<file path="src/rtl/rx_fifo.sv">
// -----------------------------------------------------------------------------
// rx_fifo
//   Receive-side frame buffer placed directly after the UART receiver.
//   Each rising edge of rxDone captures one frame ({rxError, rxData}) into a
//   depth-entry circular FIFO. The head entry is presented show-ahead on a
//   valid/ready interface. Frames arriving while the FIFO is full (and no pop
//   frees a slot in the same cycle) are dropped and flagged in the sticky
//   overflow bit.
//
// Ports
//   tick         in   clock, all state updates on the rising edge
//   rstN         in   asynchronous active-low reset
//   rxData       in   receiver data, sampled on push
//   rxDone       in   receiver done (level or pulse); rising edge = push
//   rxError      in   receiver framing error, sampled on push
//   rdReady      in   consumer accepts the head entry this cycle
//   clrOverflow  in   clears the sticky overflow flag
//   rdData       out  head entry data (show-ahead)
//   rdError      out  head entry framing-error flag
//   rdValid      out  head entry present (= ~empty)
//   count        out  number of stored entries
//   full         out  count == depth
//   empty        out  count == 0
//   overflow     out  sticky: a frame was dropped while full
// -----------------------------------------------------------------------------
module rx_fifo #(
  parameter int bits  = 8,
  parameter int depth = 16
) (
  input  logic                     tick,
  input  logic                     rstN,
  input  logic [bits-1:0]          rxData,
  input  logic                     rxDone,
  input  logic                     rxError,
  input  logic                     rdReady,
  input  logic                     clrOverflow,
  output logic [bits-1:0]          rdData,
  output logic                     rdError,
  output logic                     rdValid,
  output logic [$clog2(depth):0]   count,
  output logic                     full,
  output logic                     empty,
  output logic                     overflow
);

  localparam int AW = $clog2(depth);
  localparam int CW = AW + 1;

  localparam logic [AW-1:0] PTR_ONE  = AW'(1);
  localparam logic [CW-1:0] CNT_ONE  = CW'(1);
  localparam logic [CW-1:0] CNT_ZERO = '0;
  localparam logic [CW-1:0] CNT_FULL = CW'(depth);

  // Entry layout: {error flag, data}
  logic [bits:0] mem [depth];

  logic [AW-1:0] wr_ptr_reg, wr_ptr_next;
  logic [AW-1:0] rd_ptr_reg, rd_ptr_next;
  logic [CW-1:0] count_reg, count_next;
  logic          overflow_reg, overflow_next;
  logic          done_q_reg;

  logic push;
  logic pop;
  logic wr_en;
  logic drop;

  // Flags decode from the registered count only, so they never glitch.
  assign empty   = (count_reg == CNT_ZERO);
  assign full    = (count_reg == CNT_FULL);
  assign rdValid = ~empty;
  assign count   = count_reg;
  assign overflow = overflow_reg;

  // done_q_reg resets to 1 so a done already high at reset release is not
  // mistaken for a new frame.
  assign push = rxDone & ~done_q_reg;
  assign pop  = rdValid & rdReady;

  // A pop in the same cycle frees the slot, so a push into a full FIFO is
  // still accepted when the consumer is draining.
  assign wr_en = push & (~full | pop);
  assign drop  = push & full & ~pop;

  always_comb begin
    wr_ptr_next   = wr_ptr_reg;
    rd_ptr_next   = rd_ptr_reg;
    count_next    = count_reg;
    overflow_next = overflow_reg;

    if (wr_en) begin
      wr_ptr_next = wr_ptr_reg + PTR_ONE;
    end
    if (pop) begin
      rd_ptr_next = rd_ptr_reg + PTR_ONE;
    end

    if (wr_en && !pop) begin
      count_next = count_reg + CNT_ONE;
    end else if (!wr_en && pop) begin
      count_next = count_reg - CNT_ONE;
    end

    // A new drop takes priority over a simultaneous clear.
    if (drop) begin
      overflow_next = 1'b1;
    end else if (clrOverflow) begin
      overflow_next = 1'b0;
    end
  end

  always_ff @(posedge tick or negedge rstN) begin
    if (!rstN) begin
      wr_ptr_reg   <= '0;
      rd_ptr_reg   <= '0;
      count_reg    <= '0;
      overflow_reg <= 1'b0;
      done_q_reg   <= 1'b1;
    end else begin
      wr_ptr_reg   <= wr_ptr_next;
      rd_ptr_reg   <= rd_ptr_next;
      count_reg    <= count_next;
      overflow_reg <= overflow_next;
      done_q_reg   <= rxDone;
    end
  end

  // Storage is deliberately not reset; the pointers alone define validity.
  always_ff @(posedge tick) begin
    if (wr_en) begin
      mem[wr_ptr_reg] <= {rxError, rxData};
    end
  end

  // Show-ahead read of the head entry.
  assign {rdError, rdData} = mem[rd_ptr_reg];

endmodule

</file>
<file path="config.mk">
export PLATFORM = ihp-sg13g2
export DESIGN_NAME = rx_fifo
export DESIGN_NICKNAME = d
export VERILOG_FILES = /design/src/rtl/rx_fifo.sv
export SDC_FILE = /design/constraint.sdc
export NUM_CORES = 1
export LEC_CHECK = 0
export BUFFER_PORTS_ARGS = -buffer_cell sg13g2_buf_2
export CORE_UTILIZATION = 61
export CTS_CLUSTER_SIZE = 7
export DETAILED_ROUTE_END_ITERATION = 8
export HOLD_SLACK_MARGIN = 0.1
export MAX_ROUTING_LAYER = Metal4
export PLACE_DENSITY = 0.85
export SETUP_SLACK_MARGIN = 0.5
export SLEW_MARGIN = 20
export SYNTH_ARGS = -nofsm -noshare
export SYNTH_HDL_FRONTEND = slang
export SYNTH_SLANG_ARGS = --single-unit
export TNS_END_PERCENT = 5
</file>
<file path="constraint.sdc">
create_clock -name tick -period 1.43 [get_ports tick]
set_input_delay 0.286 -clock tick [delete_from_list [all_inputs] [get_ports tick]]
set_output_delay 0.286 -clock tick [all_outputs]
set_load 0.02 [all_outputs]
</file>
* Word-level counts from Yosys, hierarchy flattened
Memories as Yosys holds them, arrays and structs flattened.
Index checks and enable logic that the tools add are counted.
** Operators by class
- $add $sub $neg :: 4
- Equal/unequal tests :: 1
- Multiplexer cells :: 6
- Bitwise gates (word level) :: 10
- Reductions and logical operators :: 7
** Operators by type and width (count)
- $mux 5 :: 2
- $add 4x1->4 const B :: 2
- $add 5x1->5 const B :: 1
- $and 1x1->1 :: 5
- $eq 5x5->1 const B :: 1
- $logic_not 5->1 :: 1
- $sub 5x1->5 const B :: 1
- $mux 1 :: 4
- $not 1->1 :: 4
- $reduce_bool 2->1 :: 2
- $logic_and 1x1->1 :: 2
- $logic_not 1->1 :: 2
- $or 1x1->1 :: 1
** Storage, ports and cells
- Register bits after elaboration :: 15
- Bits in writable memories :: 144
- Bits of input ports :: 14
- Word-level logic and storage cells :: 34
- Memories kept :: 1
** Memory list
- mem :: depth 16, width 9, rd ports 1, clocked after Yosys merged registers in 0, write ports 1, line 55 : logic [bits:0] mem [depth];

* Depth between registers and ports, before layout
Gate-level depths: netlist of the first run.
- Depth in word-level cells :: 9
- Mapped depth :: 8
- Gate-level depth less buffers :: 6

* Worst setup path after synthesis of the first run
OpenSTA, ideal clock, no wires.
- Path type :: reg2reg
- Start :: register count_reg[0], in the netlist count[0]
- End :: register count_reg[2], in the netlist count[2]
- Arrival :: 1.258 ns
- Data required time :: 1.304 ns
- Path slack :: 0.046 ns
- Cell stages (with the launch flop) :: 9
- Path buffers :: 2
- Period minus slack after synthesis :: 1.384 ns
- Cell sequence :: dfrbpq_1 > buf_16 > nor4_2 > nor2b_1 > inv_2 > and2_1 > buf_4 > a21oi_1 > xnor2_1
** On the way
- Cells in the longest elaborated chain, start to end :: 8
- Elaborated cells on any way between the ends :: 16
- Classes of those cells :: add/sub: 2; eq/ne: 1; mux: 2; bitwise: 5; reduce/logical: 6
** RTL lines
- start, declared :: line 59 : logic [CW-1:0] count_reg, count_next;
- start signal, assigned :: line 122 : count_reg <= count_next;
- $logic_not 5->1 * :: line 69 : assign empty = (count_reg == CNT_ZERO);
- net empty :: line 42 : output logic empty,
- $not 1->1 * :: line 71 : assign rdValid = ~empty;
- net rdValid :: line 39 : output logic rdValid,
- $and 1x1->1 * :: line 78 : assign pop = rdValid & rdReady;
- $or 1x1->1 :: line 82 : assign wr_en = push & (~full | pop);
- $and 1x1->1 :: line 82
- $logic_not 1->1 :: line 100 : end else if (!wr_en && pop) begin
- $logic_and 1x1->1 :: line 100
- $reduce_bool 2->1 (no line)
Mark *: on every way through the listed nets, which the timed path passes. The rest lies on a longest branch. The select of a mux whose other input is x is not followed.
A chain may end at the register's enable or synchronous reset.

* Worst setup path in the final report of the first run
- Start :: register rd_ptr_reg[0]
- End :: output rdData[1]
** On the way
- Cells in the longest elaborated chain, start to end :: 1
** RTL lines
- start, declared :: line 58 : logic [AW-1:0] rd_ptr_reg, rd_ptr_next;
- start signal, assigned :: line 121 : rd_ptr_reg <= rd_ptr_next;
- $mem_v2 16x9
- end, declared :: line 37 : output logic [bits-1:0] rdData,
No other way between the ends.

==> results.md, run 1 <==
- Across the VDD grid, the largest voltage drop is around 34,000 µV.
- Synthesis produced a netlist whose cell count is 526.
- The number of global-route vias before repair was approximately 5,400.
- The proportion of power drawn by combinational gates is between 20% and 30%.
- The deepest clock path buffer count is 3.
- Per report_power, the sequential group accounts for 48.0% of the total.
- The slowest stage of the critical path is the mux4_1 cell.
- Routability-driven placement finished with a final weighted congestion of about 0.63.
- Counting buffers and inverters, the worst setup path is 7 cells deep.
- The worst hold path belongs to the class input port to flip-flop.
- The net count of the finished layout is 796.
- The post-synthesis sequential element count is 159.
- The final sum of negative setup slack is -2261 ps.
- The total area inside the core boundary comes to 22,150 µm².
- The register with the most flip-flops in the layout has 144 of them.
- The remaining max-slew budget at the tightest pin is 88.53%.
- Counting I/O delays and the setup requirement, the final critical path takes around 1700 ps.
- The total vias in the final route is 5,088.
- The sequential-to-total area share from yosys stat is around 56%.
- The end of the critical path is rdData[1].
- The number of buffers created by CTS is 49.
- The total count of max-transition violations in the final report is 0.
- The worst endpoint data arrival time is 1460 ps.
- The start point of the critical path is rd_ptr_reg[0].
- The maximum number of pins on one net before global-route repair is 17.
- The top achievable clock speed is ~570 MHz.
- Summing internal, switching and leakage power gives a little over 20,000 µW.
- The via density per instance is around 6.5.
- The horizontal extent of the die is between 150 and 200 µm.
- The reg-to-reg critical path startpoint is count[0].
- For this design the ratio of total power to cell area is 1153 nW/µm².
- The hold violation total from the final report is 0.
- The clock latency reported for the late side of the worst-skew pair is around 380 ps.
- Setup repair after global routing could not meet its margin everywhere.
- The final period utilization is 122.1%.
- The sequential cell area is 7806 µm².
- The CTS tree is done.
- Counting cells, the worst reg-to-reg path comes to 6.
- The initial utilization of the core area, before any placement, comes to 62.49%.
- Among all cell types in the netlist, the one instantiated most often is dfrbpq_1.
- By count the netlist is led by dfrbpq_1, mux2_1, mux4_1, buf_4, nand2_1.
- The post-detailed-route count of antenna-violating nets is 0.
- The count of buffers added on input and output ports is 31.
- For this floorplan the total number of well-tap instances is 0.
- Summed over all cells, the static leakage comes to 0.4705 µW.
- The power share of the clock group is 24.0%.
- The number of sinks driven by the clock tree is 159.
- On the final layout, the worst clock skew is 12.77 ps.
- The initial DRC count is 294.
- The first global-routing pass estimated 41.55 mm of wire.
- Before antenna repair, the detailed router went through 5 iterations.
- The final design area excluding fillers is 17,510 µm².
- The critical path contains buffers and inverters numbering 3 combined.
- The number of primary I/O pins is 32.
- The final setup violation count is 14.
- After layout, the worst setup slack is -315.8 ps.
- The total number of H-tree levels is 5.
- The worst setup path is captured at an output pin.
- The most used flip-flop cell after synthesis is dfrbpq_1.
- At the pin with the least slew margin, the transition time is 287.7 ps.
- The end of the worst register-to-register path is mem[9][4].
- The layout has between 600 and 700 filler cells.
- The synthesized area per cell is 26.31 µm².
- Global routing finished with a remaining overflow of 0.
- The flow ran to the end, but the final reports show violations.
- The netlist area before placement is 13,840 µm².
- The internal power of the cells is 15,520 µW.
- The number of standard-cell rows in the floorplan is 39.
- Once detailed placement completed, the half-perimeter wirelength came to about 17 mm.
- The cell accounting for the most synthesized area is dfrbpq_1.
- The checks that failed: max-fanout violations, negative setup slack.
- The yosys synthesis warning count is 1.
- In this run the worst path has a maximum fanout of 7.
- The register clock-pin slew on the reported worst setup and hold paths is 30 ps.
- The root buffer selected by CTS is buf_8.
- The multi-input combinational cells in the finished layout cover a total of 5280 µm².
- The worst setup path is launched from a flip-flop.
- The filler-free cell count of the finished design is 782.
- The tightest hold path in the finished design has a slack of roughly 140 ps.
- The worst reg-to-reg setup slack is -10 ps.
- The total of max-cap violations is 0.
- In the global route stage, overall resource usage came out at roughly 15%.
- The critical path goes through buf_16 > buf_8 > mux4_1 > nand2b_1 > o21ai_1 > nor3_2 > buf_2.
- The repair_antennas step left the layout with diodes totalling 0.
- Summed over all nets, the switching power comes to 4678 µW.
- The required time of the worst setup path is 1140 ps.
- The delay of the slowest cell on the worst path is 220 ps.
- The switching share of power is a little under a quarter.
- Dividing the detail-routed wire length by the instance count gives 35.71 µm.
- The die is 185.6 µm tall.
- In the post-synthesis netlist, the biggest area contributors are dfrbpq_1, mux2_1, mux4_1.
- The critical path in this run is classified as flip-flop to output pin.
- Of the cells placed in the final design, the portion with a size suffix greater than 1 is a little under a quarter.
- The number of max-fanout violations in the final report is 1.
- The cell family contributing the most delay on the critical path is buffers and inverters.
- The initial antenna violation count came to 0.
- Summing all placed instances gives a cell area of around 15,000 µm².
- The count of distinct cell types in the synthesized netlist is 35.
- Compared with the post-synthesis result, the final layout area differs by 26.53%.
- Wires add up to 27.93 mm.
- The share of the synthesized area in the top cell type is approximately 56%.
- The number of placed instances with taps included is 722.
- Counting instances, the worst hold path has a depth of 2.
- For this run, design rule violations remaining after detail routing come to 0.
- The overall die area is 34,460 µm².
cells by family (layout without fill, tap and decap cells):
logic type             count (synthesis)  in the layout  synth area share (%)
AND/OR/NAND/NOR                       84             84                 5.349
XOR/XNOR                              10             10                 1.049
flip-flops                           159            159                 56.28
other                                  1            144               0.05244
AO/OA/AOI/OAI                         27             27                 2.029
buffers and inverters                 65            178                 6.450
multiplexers                         180            180                 28.79
how the worst min path moves through the flow:
stage / start / to / slack, ps
global route: rxData[4] / mem[0][4] / 110
detailed placement: wr_ptr_reg[1] / wr_ptr_reg[1] / 300
finish: rxData[7] / mem[8][7] / 140
global placement: overflow / overflow / 280
CTS: rxData[7] / mem[8][7] / 110
floorplan: wr_ptr_reg[1] / wr_ptr_reg[1] / 280
cell type report:
cell class / count / area share (%)
clock buffers: 50 / 8.630
multi-input cells: 301 / 30.15
inverters: 7 / 0.2279
clock inverters: 1 / 0.03108
flip-flops and latches: 159 / 44.57
tie cells: 144 / 5.968
repair buffers: 120 / 10.42
power groups by stage:
stage          combinational [µW]  clock, µW  sequential (µW)
5_1_grt                      5990       5060             9840
4_1_cts                      5330       4820             9610
6_report                     5660       4840             9700
3_5_place_dp                 4860          0             9630
3_3_place_gp                 4730          0             9530
2_1_floorplan                3840          0             9300
per-layer routing:
layer	GRT usage (%)	up-vias	wire length (µm)
Metal5	-	-	0
Metal4	0.2474	0	1405
Metal3	16.03	194	11250
Metal2	28.65	2464	15270
Metal1	-	2430	-
timing repair:
action	4_1_cts	5_1_grt
pin swaps	23	18
endpoints found under the setup margin	174	175
resized for setup	96	20
hold buffers	1	0
setup buffers	5	3
hold endpoints to repair	1	0
through the flow:
step / util [%] / setup slack (ps)
after floorplan: - / 207.7
after global placement: 68.38 / 10.69
final: 79.07 / -315.8
after CTS: 78.11 / -240.5
after detailed placement: 68.38 / -40.92
after global routing: 79.07 / -442.0
cells in the final DEF (no fill, tap or decap), drive strengths merged, types with 4 or more instances in the layout:
cell type / netlist / routed
a21oi: 5 / 5
a22oi: 12 / 12
and2: 6 / 6
buf: 49 / 169
dfrbpq: 159 / 159
inv: 7 / 8
mux2: 144 / 144
mux4: 36 / 36
nand2: 21 / 21
nand2b: 6 / 6
nand3: 4 / 4
nor2: 17 / 17
nor2b: 8 / 8
nor3: 14 / 14
o21ai: 8 / 8
tiehi: 1 / 144
xnor2: 8 / 8
No activity file was read; power rests on OpenSTA's default activity.
==> inputs of run 2 (changes only) <==
- SKIP_CTS_REPAIR_TIMING: unset -> 1
==> run 2 against run 1 <==
  * The run still ends with max-fanout violations, negative setup slack unresolved
  * Via count about the same
  * First-iteration DRC count increased by 29%
  * Design area decreased by 1.5%
  * Sequential share of layout area increased by 0.67 points
  * Sequential cell count unchanged
  * Clock skew increased by 9.0 ps
  * Cell count decreased by 0.38%
  * Wire length increased by 0.27%
  * Critical path depth decreased by 1
==> results.md, run 2 (synthesis gave the netlist of run 1 again) <==
- The flow ran to the end, but the final reports show violations.
- The final reports fail on max-fanout violations, negative setup slack.
- The Metal3 wirelength from detailed routing is 11.44 mm (+1.7%).
- The number of global-route vias before repair came to 5,245 (-2.7%).
- The required time of the worst setup path came to 1140 ps (about the same).
- The startpoint of the tightest hold check path is rxData[7].
- The die span in y is 185.6 µm (unchanged).
- The leakage dissipation was 0.4760 µW (+1.2%).
- The clock latency reported for the late side of the worst-skew pair is 390 ps (about the same).
- The worst hold slack is 120.8 ps (-15.17 ps).
- The internal power of the cells is 15,310 µW (-1.3%).
- The total vias in the final route came to 5,083 (-0.098%).
- The total number of H-tree levels was 5 (unchanged).
- The number of nets in the final layout is 793 (-0.38%).
- The detailed placement HPWL is 17.50 mm (unchanged).
- The root buffer selected by CTS is buf_8.
- The remaining max-slew budget at the tightest pin is 87.62% (-0.91 points).
- The start point of the critical path is rd_ptr_reg[0].
- The maximum fanout count along the critical path is 7 (unchanged).
- The number of diodes added for antenna fixing was 0 (unchanged).
- The routed wire length per instance is 35.94 µm (+0.65%).
- The final setup violation count was 17 (+3).
- The register clock-pin slew on the reported worst setup and hold paths is 30 ps (about the same).
- The worst reg2reg path depth is 6 (unchanged).
- The final sum of negative setup slack is -2278 ps (-16.28 ps).
- The proportion of power drawn by combinational gates is 27.1% (-0.9 points).
- The CTS tree is done.
- The number of flip-flops under the largest register name is 144 (unchanged).
- Setup repair after global routing could not meet its margin everywhere.
- The path category of the worst min-delay check is input port to flip-flop.
- The final clock skew is 21.81 ps (+9.043 ps).
- The deepest clock path buffer count is 3 (unchanged).
- The fraction of layout cells with a size suffix above 1 was 21.82% (-1.6 points).
- The aggregate global-route resource usage is 13.90% (-1.2 points).
- The relative area change from synthesis to final layout is 24.61%.
- The final critical-path setup slack is -306.2 ps (+9.653 ps).
- The top achievable clock speed is 576.0 MHz (+0.56%).
- The number of standard-cell rows in the floorplan is 39 (unchanged).
- The number of buffers created by CTS is 49 (unchanged).
- The power per unit of standard cell area was 1158 nW/µm² (+0.44%).
- The sequential fraction of design power was 48.6% (+0.6 points).
- The final period utilization is 121.4% (-0.68 points).
- The tapcell count is 0 (unchanged).
- The global-route wire length before repair came to 38.57 mm (-7.2%).
- The number of placed instances with taps included is 722 (unchanged).
- The most common library cell in the layout ignoring fill and taps is dfrbpq_1.
- The hold violation total from the final report is 0 (unchanged).
- The Metal4 routed wirelength was 1.361 mm (-3.1%).
- The remaining global-route overflow is 0 (unchanged).
- The power share of the clock group was 24.3% (+0.3 points).
- The number of primary I/O pins is 32 (unchanged).
- The switching share of power is 23.36% (+0.20 points).
- The initial antenna violation count is 0 (unchanged).
- The number of sinks driven by the clock tree is 159 (unchanged).
- The detailed-routing iteration count for the pre-antenna-repair pass was 4 (-1).
- The count of input and output buffers is 31 (unchanged).
- The highest ir drop seen on vdd is 22,810 µV (-33%).
- The filler-free cell count of the finished design is 779 (-0.38%).
- The minimum period implied by the final worst setup slack is 1736 ps (-9.653 ps).
- The initial DRC count came to 380 (+29%).
- The highest routed metal layer is Metal4.
- The critical path in this run is classified as flip-flop to output pin.
- The worst setup path is captured at an output pin.
- The top cell types in the final layout, fill and taps aside, are dfrbpq_1, mux2_1, tiehi, buf_8, buf_2.
- The residual DRC count is 0 (unchanged).
- The wire length reported by the detailed router is 28.00 mm (+0.27%).
- The placeable core region is 22,150 µm² (unchanged).
- The switching power is 4667 µW (-0.23%).
- The placer's final routability congestion estimate was 0.6281 (unchanged).
- The overall die area came to 34,460 µm² (unchanged).
- The worst endpoint data arrival time was 1450 ps (about the same).
- The pin slew with the least headroom to its limit came to 310.5 ps (+22.85 ps).
- The post-detailed-route count of antenna-violating nets is 0 (unchanged).
- The horizontal extent of the die came to 185.6 µm (unchanged).
- The number of max-fanout violations in the final report is 1 (unchanged).
- The starting density of the core was 62.49% (unchanged).
- STA classifies the critical path startpoint as a flip-flop.
- The worst reg-to-reg setup slack is -10 ps (about the same).
- The detailed-routing wirelength on Metal2 came to 15.20 mm (-0.47%).
- The total of max-cap violations is 0 (unchanged).
- The cell depth of the worst hold path is 2 (unchanged).
- The worst register-to-register path begins at count[3].
- The maximum number of pins on one net before global-route repair was 17 (unchanged).
- The via density per instance came to 6.525 (+0.29%).
- The total count of max-transition violations in the final report was 0 (unchanged).
run 2: cell types whose count changed in the layout (fill, tap and decap cells not counted), sizes merged:
cell and delta:
buf -3
run 2: worst paths after layout:
path / end
max reg2reg: mem[9][1]
min: mem[8][7]
max: rdData[2]
min reg2reg: mem[10][2]
min in group asynchronous: count[2]
max in group asynchronous: wr_ptr_reg[0]
run 2: stage by stage:
step,power (µW),cell area (µm²),worst slack (ps),utilization [%]
final,19980,17250,-306.2,77.87
after global routing,20660,17250,-368.0,77.87
after CTS,19370,16660,-378.0,75.23
after detailed placement,14490,15140,-40.92,68.38
after global placement,14260,15140,10.69,68.38
after floorplan,13140,14950,207.7,-
run 2: routing by layer:
metal	up-vias	track usage [%]
Metal1	2413	-
Metal2	2497	25.66
Metal3	173	15.27
Metal4	0	0.3906
Metal5	-	-
run 2: critical path, stage by stage (launching register included):
cell      delay, ps
dfrbpq_2        240
buf_16          110
buf_16           80
mux4_1          260
a22oi_1         180
nand2_1         100
buf_2           110
run 2: layout make-up:
class,instances,area (µm²)
Inverter,7,39.92
Timing Repair Buffer,117,1580
Fill cell,728,4903
Tie cell,144,1045
Clock inverter,1,5.443
Sequential cell,159,7802
Multi-Input combinational cell,301,5262
Clock buffer,50,1511
run 2: power by group through the flow:
stage	logic, µW	registers, µW	clock network [µW]
floorplan	3840	9300	0
CTS	4940	9610	4820
detailed placement	4860	9630	0
global route	5730	9840	5090
finish	5410	9700	4860
global placement	4730	9530	0
